$ cat config.mk
export PLATFORM = asap7
export DESIGN_NAME = keypad_encoder_flat
export DESIGN_NICKNAME = d
export VERILOG_FILES = /design/src/rtl/pet_feeder_pkg.sv /design/src/rtl/keypad_encoder_if.sv /design/src/rtl/keypad_encoder_row_sync.sv /design/src/rtl/keypad_encoder.sv /design/src/flat_wrapper.sv
export SDC_FILE = /design/constraint.sdc
export NUM_CORES = 1
export LEC_CHECK = 0
export BUFFER_PORTS_ARGS = -buffer_cell BUFx2_ASAP7_75t_R
export CAP_MARGIN = 20
export CORE_MARGIN = 1
export CORE_UTILIZATION = 45
export CORNER = TC
export CTS_CLUSTER_DIAMETER = 10
export DETAILED_ROUTE_END_ITERATION = 16
export SLEW_MARGIN = 20
export SYNTH_ARGS = -nofsm -noshare
export SYNTH_HDL_FRONTEND = slang
export SYNTH_HIERARCHICAL = 1
export SYNTH_MINIMUM_KEEP_SIZE = 0
export SYNTH_SLANG_ARGS = --single-unit
$ cat constraint.sdc
# times in ps, capacitances in fF
create_clock -name clock -period 510 [get_ports clock]
set_clock_uncertainty 15 [all_clocks]
set_input_delay 127.5 -clock clock [delete_from_list [all_inputs] [get_ports clock]]
set_output_delay 127.5 -clock clock [all_outputs]
set_load 2 [all_outputs]
$ cat src/rtl/pet_feeder_pkg.sv
// Shared pet feeder types: option codes, keypad FSM states and the keypad key map.
package pet_feeder_pkg;

  localparam int unsigned KP_LINES = 4;

  typedef enum logic [2:0] {
    IDLE      = 3'b000,
    POUR_FOOD = 3'b001,
    STOP_FOOD = 3'b010,
    INTERVAL  = 3'b011,
    RESET     = 3'b100
  } option_e;

  typedef enum logic [1:0] {
    KP_SCAN,
    KP_DEBOUNCE,
    KP_EMIT,
    KP_RELEASE
  } kp_state_e;

  typedef enum logic [1:0] {
    KEY_NONE,
    KEY_DIGIT,
    KEY_OPTION
  } key_class_e;

  typedef struct packed {
    key_class_e  cls;
    logic [3:0]  code;
  } key_entry_t;

  // Indexed by {row, col}: r0 = 1 2 3 A, r1 = 4 5 6 B, r2 = 7 8 9 C, r3 = * 0 # D
  localparam key_entry_t KEY_MAP [16] = '{
    '{KEY_DIGIT,  4'd1}, '{KEY_DIGIT,  4'd2}, '{KEY_DIGIT, 4'd3}, '{KEY_OPTION, 4'(POUR_FOOD)},
    '{KEY_DIGIT,  4'd4}, '{KEY_DIGIT,  4'd5}, '{KEY_DIGIT, 4'd6}, '{KEY_OPTION, 4'(STOP_FOOD)},
    '{KEY_DIGIT,  4'd7}, '{KEY_DIGIT,  4'd8}, '{KEY_DIGIT, 4'd9}, '{KEY_OPTION, 4'(INTERVAL)},
    '{KEY_OPTION, 4'(IDLE)}, '{KEY_DIGIT, 4'd0}, '{KEY_NONE, 4'd0}, '{KEY_OPTION, 4'(RESET)}
  };

  // Index of the lowest-numbered row pulled low (0 when none is low).
  function automatic logic [1:0] lowest_low(input logic [KP_LINES-1:0] rows_n);
    logic [1:0] idx;
    idx = 2'd0;
    for (int i = KP_LINES - 1; i >= 0; i--) begin
      if (!rows_n[i]) idx = 2'(i);
    end
    return idx;
  endfunction

endpackage

$ cat src/rtl/keypad_encoder_if.sv
// Keyboard bus from the keypad encoder (master) to pet_feeder (slave).
interface keypad_encoder_if;

  logic [2:0] keyboard_option;
  logic       option_enable;
  logic [3:0] keyboard_digit;
  logic       digit_enable;

  modport master (
    output keyboard_option,
    output option_enable,
    output keyboard_digit,
    output digit_enable
  );

  modport slave (
    input keyboard_option,
    input option_enable,
    input keyboard_digit,
    input digit_enable
  );

endinterface

$ cat src/rtl/keypad_encoder_row_sync.sv
// Two-flop synchronizer for asynchronous active-low keypad rows; idles all-ones.
module row_sync #(
  parameter int unsigned WIDTH = 4
) (
  input  logic             clock,
  input  logic             reset,
  input  logic [WIDTH-1:0] d_i,
  output logic [WIDTH-1:0] q_o
);

  logic [WIDTH-1:0] meta_q;
  logic [WIDTH-1:0] sync_q;

  // Two-stage capture; reset to released (all rows high).
  always_ff @(posedge clock or negedge reset) begin
    if (!reset) begin
      meta_q <= '1;
      sync_q <= '1;
    end else begin
      meta_q <= d_i;
      sync_q <= meta_q;
    end
  end

  assign q_o = sync_q;

endmodule

$ cat src/rtl/keypad_encoder.sv
// 4x4 keypad scanner: column rotation, debounce of press/release, and encoding
// of accepted keys onto the pet_feeder keyboard bus.
module keypad_encoder
  import pet_feeder_pkg::*;
#(
  parameter int unsigned SCAN_DIV = 1000,
  parameter int unsigned DEBOUNCE = 8
) (
  input  logic                clock,
  input  logic                reset,
  input  logic [KP_LINES-1:0] row_n,
  output logic [KP_LINES-1:0] col_n,
  keypad_encoder_if.master    kbd
);

  localparam int unsigned DW = $clog2(SCAN_DIV);
  localparam int unsigned MW = $clog2(DEBOUNCE + 1);

  kp_state_e     state_q, state_d;
  logic [DW-1:0] dwell_q, dwell_d;
  logic [MW-1:0] match_q, match_d;
  logic [1:0]    col_idx_q, col_idx_d;
  logic [1:0]    row_q, row_d;
  logic [3:0]    col_n_q, col_n_d;
  logic [2:0]    opt_q, opt_d;
  logic          opt_en_q, opt_en_d;
  logic [3:0]    dig_q, dig_d;
  logic          dig_en_q, dig_en_d;

  logic [KP_LINES-1:0] row_s;
  logic                sample_c;
  logic                any_low_c;
  logic [1:0]          low_row_c;
  logic [MW-1:0]       match_inc_c;
  logic                fire_c;
  key_entry_t          entry_c;

  row_sync #(.WIDTH(KP_LINES)) u_row_sync (
    .clock (clock),
    .reset (reset),
    .d_i   (row_n),
    .q_o   (row_s)
  );

  assign sample_c    = (dwell_q == DW'(SCAN_DIV - 1));
  assign any_low_c   = ~&row_s;
  assign low_row_c   = lowest_low(row_s);
  assign match_inc_c = (match_q == MW'(DEBOUNCE)) ? match_q : match_q + MW'(1);
  assign dwell_d     = sample_c ? '0 : dwell_q + DW'(1);

  // Next-state, counters and encoded outputs.
  always_comb begin
    state_d   = state_q;
    match_d   = match_q;
    col_idx_d = col_idx_q;
    row_d     = row_q;
    opt_d     = opt_q;
    opt_en_d  = 1'b0;
    dig_d     = dig_q;
    dig_en_d  = 1'b0;
    fire_c    = 1'b0;
    entry_c   = KEY_MAP[0];

    case (state_q)
      KP_SCAN: begin
        if (sample_c) begin
          if (any_low_c) begin
            row_d = low_row_c;
            if (DEBOUNCE == 1) begin
              state_d = KP_EMIT;
              match_d = '0;
              fire_c  = 1'b1;
            end else begin
              state_d = KP_DEBOUNCE;
              match_d = MW'(1);
            end
          end else begin
            col_idx_d = col_idx_q + 2'd1;
          end
        end
      end
      KP_DEBOUNCE: begin
        if (sample_c) begin
          if (any_low_c && (low_row_c == row_q)) begin
            if (match_inc_c == MW'(DEBOUNCE)) begin
              state_d = KP_EMIT;
              match_d = '0;
              fire_c  = 1'b1;
            end else begin
              match_d = match_inc_c;
            end
          end else begin
            state_d   = KP_SCAN;
            match_d   = '0;
            col_idx_d = col_idx_q + 2'd1;
          end
        end
      end
      KP_EMIT: begin
        state_d = KP_RELEASE;
        match_d = '0;
      end
      KP_RELEASE: begin
        if (sample_c) begin
          if (!any_low_c) begin
            if (match_inc_c == MW'(DEBOUNCE)) begin
              state_d   = KP_SCAN;
              match_d   = '0;
              col_idx_d = col_idx_q + 2'd1;
            end else begin
              match_d = match_inc_c;
            end
          end else begin
            match_d = '0;
          end
        end
      end
      default: begin
        state_d = KP_SCAN;
        match_d = '0;
      end
    endcase

    // Value and enable are registered together so data is valid with the pulse.
    if (fire_c) begin
      entry_c = KEY_MAP[{row_d, col_idx_q}];
      case (entry_c.cls)
        KEY_DIGIT: begin
          dig_d    = entry_c.code;
          dig_en_d = 1'b1;
        end
        KEY_OPTION: begin
          opt_d    = entry_c.code[2:0];
          opt_en_d = 1'b1;
        end
        default: ;
      endcase
    end

    col_n_d = ~(4'b0001 << col_idx_d);
  end

  // State, counter and output registers.
  always_ff @(posedge clock or negedge reset) begin
    if (!reset) begin
      state_q   <= KP_SCAN;
      dwell_q   <= '0;
      match_q   <= '0;
      col_idx_q <= 2'd0;
      row_q     <= 2'd0;
      col_n_q   <= 4'b1110;
      opt_q     <= 3'(IDLE);
      opt_en_q  <= 1'b0;
      dig_q     <= 4'd0;
      dig_en_q  <= 1'b0;
    end else begin
      state_q   <= state_d;
      dwell_q   <= dwell_d;
      match_q   <= match_d;
      col_idx_q <= col_idx_d;
      row_q     <= row_d;
      col_n_q   <= col_n_d;
      opt_q     <= opt_d;
      opt_en_q  <= opt_en_d;
      dig_q     <= dig_d;
      dig_en_q  <= dig_en_d;
    end
  end

  assign col_n               = col_n_q;
  assign kbd.keyboard_option = opt_q;
  assign kbd.option_enable   = opt_en_q;
  assign kbd.keyboard_digit  = dig_q;
  assign kbd.digit_enable    = dig_en_q;

endmodule

$ cat src/flat_wrapper.sv
// flat-port wrapper written by rule: the top's interface ports become plain ports
module keypad_encoder_flat import pet_feeder_pkg::*;
#(
  parameter int unsigned SCAN_DIV = 1000,
  parameter int unsigned DEBOUNCE = 8
)
  (clock, reset, row_n, col_n, kbd_keyboard_option, kbd_option_enable, kbd_keyboard_digit, kbd_digit_enable);
  keypad_encoder_if kbd_i ();
  input  logic clock;
  input  logic reset;
  input  logic [KP_LINES-1:0] row_n;
  output logic [KP_LINES-1:0] col_n;
  output wire logic [$bits(kbd_i.keyboard_option)-1:0] kbd_keyboard_option;
  output wire logic [$bits(kbd_i.option_enable)-1:0] kbd_option_enable;
  output wire logic [$bits(kbd_i.keyboard_digit)-1:0] kbd_keyboard_digit;
  output wire logic [$bits(kbd_i.digit_enable)-1:0] kbd_digit_enable;
  assign kbd_keyboard_option = kbd_i.keyboard_option;
  assign kbd_option_enable = kbd_i.option_enable;
  assign kbd_keyboard_digit = kbd_i.keyboard_digit;
  assign kbd_digit_enable = kbd_i.digit_enable;
  keypad_encoder #(.SCAN_DIV(SCAN_DIV), .DEBOUNCE(DEBOUNCE)) u_core (.clock(clock), .reset(reset), .row_n(row_n), .col_n(col_n), .kbd(kbd_i));
endmodule
==> impl_metrics.toml, run 1 <==
[pwr]
comb_power_share = 0.061
powerDensity_nw_per_um2 = 3100
power_frac_clock = 0.410
power.internal_uw = 75.2
worst_ir_drop_vdd_mv = 1.00
leakagePower_uw = 0.0280
switchingPower_uw = 40.4
swShare = 0.349
seqPwrFrac = 0.529

[sta]
hold_viol_final = 0
setup_viol_count_final = 0
rsz0062_at_grt = "false"
tightest_slew_ps = 150
holdWs_ps = 33.5
finalSetupTns_ps = 0
period_share = 0.813
min_period_ps = 415
max_freq_ghz = 2.41
slew_headroom = 0.530
finalMaxSlewViolations = 0

[yosys]
seq_area_frac_synth = 0.480
synth-seq-cells = 41
synth_cells = 225
synth-simple-area-share = 0.227
synth_compound_area_frac = 0.174
synth_fa_ha_area_frac = 0
syn_area_per_cell_um2 = 0.144
synth_comb_area_leader = "simple AND/OR/NAND/NOR gates"
ys_warn_count = 34
synth_cell_types = 36
synthXorXnorAreaFrac = 0.0347
synth_area_um2 = 32.4
synth_ff_type = "DFFASRHQNx1"
synthArstFlopShare = 1.00

[grt]
grt_pass1_vias = 1904
grt_pass1_wl_um = 832
grt_usage = 0.0572
grt_max_degree = 30
grt_overflow_total = 0

[finish]
multi_input_area_um2 = 14.1
area_growth_pct = 15.3
seqCellArea_um2 = 15.5
fill_cells = 404
layout.nets = 289
num_antenna_cells = 0
drive_gt1_frac = 0.271
design_area_um2 = 37.3

[status]
outcome = "completed"

[worst_setup_path]
r2r_end = "u_core/kbd.keyboard_digit[3]$_DFFE_PN0P_"
r2r.worst_path.cells = 7
crit_fanout = 10
worst_r2r_startpoint = "u_core/dwell_q[5]$_DFF_PN0_"
worst_setup_path_start_kind = "register"
endpoint = "u_core/kbd.keyboard_digit[3]$_DFFE_PN0P_"
crit_path_end_kind = "register"
r2r_slack_ps = 95
worstSetupPathType = "reg2reg"
worst_ep_required_time_ps = 537
arrival_ps = 441
startpoint = "u_core/dwell_q[5]$_DFF_PN0_"

[die]
pin_count = 19
row_count = 31
start_util = 0.459
die_h_um = 10.5
dieArea_um2 = 110
die_w_um = 10.5
fp.coreArea_um2 = 70.5

[cts]
postCtsSetupBuffers = 0
cts_hold_buf = 0
clock_latency_ps = 56
root_buffer = "BUFx2"
clkTransAtPathRegs_ps = 42
cts_made_buffers = 5
cts-resized-gates = 0
cts_tree = "done"
cts-htree-levels = 2
clk_path_buf_depth = 2
numClockSinks = 41

[routing]
totalWireLength_um = 490
wl_per_cell_um = 1.42
drtIter0Drc = 28
drc = 0
via_count = 2050
detail-route-antenna-nets = 0
dr.pass1.iters = 3
via_per_inst = 5.92

[min_path]
hold_class = "reg2reg"

[placement]
portBuffers = 18
post_dp_cell_area_um2 = 36.7
gp_congestion = 0.529
hpwlAfterDp_um = 372

[run]
cap_violations = 0
==> critical path, stage by stage (launching register included) <==
cell	delay (ps)
DFFASRHQNx1	92
OR3x1	48
OR5x1	76
OR4x2	65
NAND2x2	28
AND2x4	27
AO21x2	25
AO21x2	22
==> power by group through the flow <==
stage,logic (uW),registers [uW],clock network (uW)
detailed placement,7.04,63.5,0
floorplan,4.07,63.5,0
finish,7.02,61.2,47.4
global route,7.68,61.2,51.8
CTS,7.05,61.2,49.0
global placement,7.00,63.5,0
==> stage by stage <==
step                      utilization  std cells  power, uW  setup slack (ps)
after floorplan                     -        264       67.6               130
final                           0.529        346        116              95.2
after global placement          0.520        338       70.5               109
after detailed placement        0.520        338       70.6               104
after global routing            0.529        346        121              84.6
after CTS                       0.529        346        117              96.6
==> state kept, by name, summed over array words and instances, names as in the netlist <==
name and count:
u_core/match_q 4, u_core/kbd.keyboard_digit 4, u_core/u_row_sync/meta_q 4, u_core/kbd.digit_enable 1, u_core/kbd.option_enable 1, u_core/u_row_sync/q_o 4, u_core/row_q 2, u_core/kbd.keyboard_option 3
u_core/state_q 2, u_core/col_n 4, u_core/dwell_q 10, u_core/col_idx_q 2
==> synth_stat cells (3+ instances only) <==
master	n	area, um^2
AO21x1	13	1.14
DFFASRHQNx1	41	15.5
XOR2x2	4	0.642
INVx3	8	0.583
OAI21x1	6	0.700
AND3x1	11	0.962
INVx1	33	1.44
AND4x1	6	0.612
AOI21x1	5	0.583
NAND2x1	15	1.31
OR5x1	3	0.350
OA211x2	5	0.583
AND2x2	8	0.700
BUFx2	5	0.365
NOR2x1	9	0.787
XNOR2x2	3	0.481
OR2x2	5	0.437
OR3x1	13	1.14
OA21x2	7	0.714
==> how the worst min path moves through the flow <==
stage | to | depth (start not counted) | slack (ps) | start
4_1_cts | u_core/u_row_sync/q_o[1]$_DFF_PN1_ | 1 | 34 | u_core/u_row_sync/meta_q[1]$_DFF_PN1_
3_3_place_gp | u_core/u_row_sync/q_o[0]$_DFF_PN1_ | 1 | 37 | u_core/u_row_sync/meta_q[0]$_DFF_PN1_
3_5_place_dp | u_core/u_row_sync/q_o[1]$_DFF_PN1_ | 1 | 37 | u_core/u_row_sync/meta_q[1]$_DFF_PN1_
2_1_floorplan | u_core/u_row_sync/q_o[0]$_DFF_PN1_ | 1 | 36 | u_core/u_row_sync/meta_q[0]$_DFF_PN1_
5_1_grt | u_core/u_row_sync/q_o[1]$_DFF_PN1_ | 1 | 35 | u_core/u_row_sync/meta_q[1]$_DFF_PN1_
6_report | u_core/u_row_sync/q_o[1]$_DFF_PN1_ | 1 | 34 | u_core/u_row_sync/meta_q[1]$_DFF_PN1_
==> kinds of logic (layout without fill, tap and decap cells) <==
kind of cell / count (synthesis) / in the layout
compound gates: 49 / 49
simple gates: 78 / 78
other cells: 2 / 41
buf+inv: 48 / 68
flops: 41 / 41
xor+xnor: 7 / 7
==> routing by layer <==
layer  track usage  up-vias  wire length, um
M7               0        -                0
M6               0        0                0
M5          0.0149        0                9
M4          0.0257       11               34
M3           0.115       67              246
M2           0.124     1149              198
M1               -      823                -
==> area by class of cell <==
class,instances,share of cell area
repair buffers,19,0.0375
tie cells,41,0.0480
clock buffers,5,0.00977
flip-flops and latches,41,0.416
multi-input cells,134,0.379
inverters,41,0.0543
clock inverters,3,0.00703
well taps,62,0.0484
==> cells in the final DEF, fill, tap and decap left out, types with 2 or more instances in the layout <==
master       Yosys  routed
OAI21x1          6       6
DFFASRHQNx1     41      41
AND4x1           6       6
NAND2x1         15      15
AO22x2           2       2
OA22x2           2       2
NOR2x1           9       9
OAI22x1          2       2
BUFx2            5      23
OR5x1            3       3
AND5x1           2       2
INVx3            8       9
XOR2x2           4       4
INVx1           33      33
OA211x2          5       5
TIEHIx1          2      41
AO21x1          13      13
AND3x1          11      11
OR2x2            5       5
OA21x2           7       7
NOR3x1           2       2
OR3x1           13      13
AO221x1          2       2
AOI21x1          5       5
XNOR2x2          3       3
AND2x2           8       8
AO21x2           2       2
No activity file was read; power rests on OpenSTA's default activity.
==> run 2, diff against run 1 <==
--- a/config.mk
+++ b/config.mk
@@ -12,6 +12,7 @@
 export CORNER = TC
 export CTS_CLUSTER_DIAMETER = 10
 export DETAILED_ROUTE_END_ITERATION = 16
+export PLACE_DENSITY = 0.67
 export SLEW_MARGIN = 20
 export SYNTH_ARGS = -nofsm -noshare
 export SYNTH_HDL_FRONTEND = slang
==> constraint.sdc (replaced) <==
# times in ps, capacitances in fF
create_clock -name clock -period 346 [get_ports clock]
set_clock_uncertainty 15 [all_clocks]
set_input_delay 86.5 -clock clock [delete_from_list [all_inputs] [get_ports clock]]
set_output_delay 86.5 -clock clock [all_outputs]
set_load 2 [all_outputs]
==> run 2 against run 1 <==
Compared with the run above:
- utilization grew 5.4 points
- routed wire length grew 3.5%
- sequential cell count is the same
- setup slack lost 95 ps
- sequential share of layout area shrank 3.8 points
- sequential power grew 47%
- count of clock-buffer cells in the layout is the same
- power grew 46%
- via count grew 6.0%
- maximum frequency grew 20%
- combinational power grew 48%
==> impl_metrics.toml, run 2 (synthesis gave the netlist of run 1 again) <==
[status]
outcome = "completed"

[worst_setup_path]
worst_ep_required_time_ps = 370
worst_setup_path_start_kind = "register"
critPathSlowestCell = "DFFASRHQNx1"
r2r.worst_path.cells = 7
crit_path_end_kind = "register"
crit_fanout = 7
cp_top_family = "simple AND/OR/NAND/NOR gates"
cp_slowest_stage_delay_ps = 78
path_cells = "OR3x1, OR5x1, OR4x2, NAND2x2, AND4x1, OR3x1, AO22x2"
crit_buf_inv = 0
crit_cells = 7
arrival_ps = 370
crit_top_cell = "OR3x1"
worstSetupPathType = "reg2reg"

[placement]
hpwlAfterDp_um = 405
portBuffers = 18
gp_congestion = 0.537

[sta]
setup_viol_count_final = 0
hold_viol_final = 0
min_period_ps = 345
rsz0062_at_grt = "true"
holdWs_ps = 8.10
finalSetupTns_ps = 0
period_share = 0.998
finalMaxSlewViolations = 0
slew_headroom = 0.537
tightest_slew_ps = 148
max_freq_ghz = 2.90

[die]
die_h_um = 10.5
fp.coreArea_um2 = 70.5
die_w_um = 10.5
pin_count = 19
dieArea_um2 = 110
row_count = 31
start_util = 0.459

[grt]
grt_max_degree = 30
grt_usage = 0.0614
grt_pass1_vias = 2125
grt_pass1_wl_um = 891
grt_overflow_total = 0

[routing]
totalWireLength_um = 507
via_count = 2174
drc = 0
via_per_inst = 5.60
detail-route-antenna-nets = 0
wl_per_cell_um = 1.31
drtIter0Drc = 30
dr.pass1.iters = 3

[finish]
seqCellArea_um2 = 15.5
layout.nets = 331
final_common_cell = "BUFx3"
num_antenna_cells = 0
multi_input_area_um2 = 14.2
final_cell_mix = "BUFx3 (43), DFFASRHQNx1 (41), TIEHIx1 (41)"
regMostFlops = "u_core/dwell_q"
drive_gt1_frac = 0.371
largest_reg_flops = 10
area_growth_pct = 26.9
fill_cells = 404

[cts]
clkTransAtPathRegs_ps = 42
clk_path_buf_depth = 2
numClockSinks = 41
cts-htree-levels = 2
cts_tree = "done"
clock_latency_ps = 55
cts_made_buffers = 5
root_buffer = "BUFx2"

[run]
cap_violations = 0

[pwr]
worst_ir_drop_vdd_mv = 1.64
leakagePower_uw = 0.0370
powerDensity_nw_per_um2 = 4110

[min_path]
hold_class = "in2reg"
min_path_cells = 1
==> run 2: cell types whose count changed in the layout (fill, tap and decap cells not counted), sizes merged <==
cell,before,now
BUF,24,66
==> run 2: report_power, final <==
group          internal, uW  total, uW  switching (uW)
registers              89.2       90.2            1.04
logic                  2.32       10.4            8.04
clock network          19.3       68.3            49.0
==> run 2: routing by layer <==
layer | routed length, um | global-route usage
M7 | 0 | 0
M6 | 0 | 0
M5 | 10 | 0.0153
M4 | 29 | 0.0206
M3 | 275 | 0.135
M2 | 193 | 0.127
==> run 2: what timing repair did <==
action | 4_1_cts | 5_1_grt
resized for setup | 1 | 3
hold buffers | 0 | 0
pin swaps | 4 | 8
setup buffers | 11 | 2
setup endpoints to repair | 5 | 6
==> run 2: area by class of cell <==
cell class	count	area share
clock buffer	5	0.00887
clock inverter	3	0.00639
inverter	41	0.0500
multi-input combinational	134	0.346
sequential	41	0.378
tap	62	0.0440
tie	41	0.0436
timing repair buffer	61	0.123
==> run 2: worst paths after layout <==
check                                                       from                                         to  slack (ps)
min in group asynchronous                                  reset  u_core/kbd.keyboard_option[2]$_DFFE_PN0P_          30
min                                                     row_n[2]      u_core/u_row_sync/meta_q[2]$_DFF_PN1_           8
min reg2reg                u_core/u_row_sync/meta_q[2]$_DFF_PN1_         u_core/u_row_sync/q_o[2]$_DFF_PN1_          34
max                                  u_core/dwell_q[6]$_DFF_PN0_   u_core/kbd.keyboard_digit[0]$_DFFE_PN0P_         0.6
max reg2reg                          u_core/dwell_q[6]$_DFF_PN0_   u_core/kbd.keyboard_digit[0]$_DFFE_PN0P_         0.6
max in group asynchronous                                  reset                u_core/dwell_q[5]$_DFF_PN0_         199
==> run 2: metrics by stage <==
step / cell area, um^2 / instances / total power, uW / setup slack [ps] / utilization
finish: 41.1 / 388 / 169 / 0.616 / 0.583
global route: 41.1 / 388 / 176 / -7.45 / 0.583
CTS: 40.8 / 386 / 171 / 0.397 / 0.579
detailed placement: 39.2 / 367 / 104 / -3.25 / 0.556
global placement: 39.2 / 367 / 104 / -2.10 / 0.556
floorplan: 34.1 / 264 / 99.6 / -34.0 / -
==> run 3, diff against run 2 <==
--- a/config.mk
+++ b/config.mk
@@ -7,6 +7,7 @@
 export LEC_CHECK = 0
 export BUFFER_PORTS_ARGS = -buffer_cell BUFx2_ASAP7_75t_R
 export CAP_MARGIN = 20
+export CORE_ASPECT_RATIO = 1.4
 export CORE_MARGIN = 1
 export CORE_UTILIZATION = 45
 export CORNER = TC
==> run 3 against run 2 <==
Compared with the run above:
- the run now ends with setup timing unresolved
- non-clock buffer count decreased by 3
- count of clock-buffer cells in the layout unchanged
- design area increased by 0.18%
- combinational power about the same
- cell count increased by 1.8%
- highest routed layer unchanged
- global-route usage about the same
- hold slack got worse by 1.3 ps
- power increased by 2.7%
- first-iteration DRC count decreased by 27%
- maximum frequency decreased by 1.5%
- utilization increased by 1.1 points
- register-to-register slack got worse by 5 ps
==> impl_metrics.toml, run 3 (synthesis gave the netlist of run 1 again) <==
[pwr]
power_frac_clock = 0.420
power_uw = 174
worst_ir_drop_vdd_mv = 1.34
powerDensity_nw_per_um2 = 4220
comb_power_share = 0.061
switchingPower_uw = 61.6
leakagePower_uw = 0.0364
power.internal_uw = 112
swShare = 0.355
seqPwrFrac = 0.520

[sta]
worst_slack_ps = -4.68
finalMaxSlewViolations = 0
setup_viol_count_final = 3
tightest_slew_ps = 138
slew_headroom = 0.570
min_period_ps = 351
max_freq_ghz = 2.85
holdWs_ps = 6.79
hold_viol_final = 0
period_share = 1.01
rsz0062_at_grt = "true"

[worst_setup_path]
path_cells = "OR3x1, OR5x1, OR4x2, NAND2x2, AND4x1, OR3x1, AO22x2"
worstSetupPathType = "reg2reg"
crit_path_end_kind = "register"
cp_slowest_stage_delay_ps = 79
critPathSlowestCell = "DFFASRHQNx1"
worst_ep_required_time_ps = 373
crit_fanout = 7
arrival_ps = 378
crit_top_cell = "OR3x1"
worst_setup_path_start_kind = "register"

[die]
die_h_um = 12.0
die_w_um = 9.17
row_count = 36
fp.coreArea_um2 = 69.3
dieArea_um2 = 110
pin_count = 19
start_util = 0.467

[run]
cap_violations = 0

[min_path]
hold_class = "in2reg"

[placement]
post_dp_cell_area_um2 = 39.5
dp.cells = 377
hpwlAfterDp_um = 410
portBuffers = 18
gp_congestion = 0.534

[routing]
drtIter0Drc = 22
dr.pass1.iters = 2
wl_per_cell_um = 1.31
drc = 0
totalWireLength_um = 519
via_per_inst = 5.57
via_count = 2201
detail-route-antenna-nets = 0

[finish]
drive_gt1_frac = 0.365
finalNonFillerCells = 395
multi_input_area_um2 = 14.2
num_antenna_cells = 0
design_area_um2 = 41.2
seqCellArea_um2 = 15.5
utilization = 0.594
area_growth_pct = 27.2
regMostFlops = "u_core/dwell_q"
largest_reg_flops = 10
layout.nets = 328
final_cell_mix = "DFFASRHQNx1 (41), TIEHIx1 (41), BUFx3 (40)"
fill_cells = 388

[grt]
grt_overflow_total = 0
grt_max_degree = 28
grt_usage = 0.0611
grt_pass1_wl_um = 892
grt_pass1_vias = 2136

[cts]
cts-htree-levels = 2
clk_path_buf_depth = 2
cts_tree = "done"
cts_hold_buf = 0
cts_made_buffers = 5
root_buffer = "BUFx2"
clkTransAtPathRegs_ps = 43
numClockSinks = 41
clock_latency_ps = 56

[status]
violations = "setup timing"
outcome = "finished with violations"
==> run 3: cell count changes in the layout (fill, tap and decap cells not counted), sizes merged <==
cell	delta
BUF	-3
==> run 3: worst max-delay path: cells and delay by family (launching register included) <==
| kind | cells | cell delay, ps |
|---|---|---|
| DFF | 1 | 79 |
| and+or+nand+nor | 6 | 222 |
| AOI/OAI and AO/OA | 1 | 20 |
==> run 3: final timing paths <==
| check | from | to | slack [ps] | cells past startpoint |
|---|---|---|---|---|
| worst max-delay path | u_core/dwell_q[6]$_DFF_PN0_ | u_core/kbd.keyboard_digit[0]$_DFFE_PN0P_ | -5 | 7 |
| worst min-delay path | row_n[0] | u_core/u_row_sync/meta_q[0]$_DFF_PN1_ | 7 | 1 |
| worst max register to register | u_core/dwell_q[6]$_DFF_PN0_ | u_core/kbd.keyboard_digit[0]$_DFFE_PN0P_ | -5 | 7 |
| worst min register to register | u_core/u_row_sync/meta_q[0]$_DFF_PN1_ | u_core/u_row_sync/q_o[0]$_DFF_PN1_ | 34 | 1 |
| max in group asynchronous | reset | u_core/kbd.keyboard_digit[3]$_DFFE_PN0P_ | 196 | 2 |
| min in group asynchronous | reset | u_core/col_idx_q[0]$_DFF_PN0_ | 26 | 1 |
==> run 3: cell type report <==
class,count,area share
clock buffers,5,0.00885
tie cells,41,0.0436
flip-flops and latches,41,0.377
inverters,41,0.0499
clock inverters,3,0.00779
multi-input cells,134,0.345
repair buffers,58,0.117
well taps,72,0.0510
==> run 3: power by group through the flow <==
stage	registers, uW	clock network [uW]	logic (uW)
6_report	90.2	72.9	10.5
2_1_floorplan	93.6	0	5.99
5_1_grt	90.3	78.0	11.6
3_5_place_dp	93.7	0	10.5
4_1_cts	90.2	74.3	10.5
3_3_place_gp	93.6	0	10.3
==> run 3: stage by stage <==
step	setup slack [ps]	setup TNS, ps
after floorplan	-34.0	-169
after global placement	1.94	0
after detailed placement	-1.49	-1.57
after CTS	-6.73	-16.9
after global routing	-11.0	-39.4
final	-4.68	-11.9
==> run 3: what timing repair did <==
item | CTS | global route
setup buffers | 9 | 1
pin swaps | 11 | 5
endpoints found under the setup margin | 5 | 6
resized for setup | 1 | 2
==> run 3: routing by layer <==
| layer | global-route usage | vias to the layer above | wire [um] |
|---|---|---|---|
| M4 | 0.0135 | 12 | 22 |
| M6 | 0 | 0 | 0 |
| M5 | 0.0173 | 0 | 11 |
| M3 | 0.147 | 63 | 310 |
| M1 | - | 901 | - |
| M7 | 0 | - | 0 |
| M2 | 0.115 | 1225 | 175 |
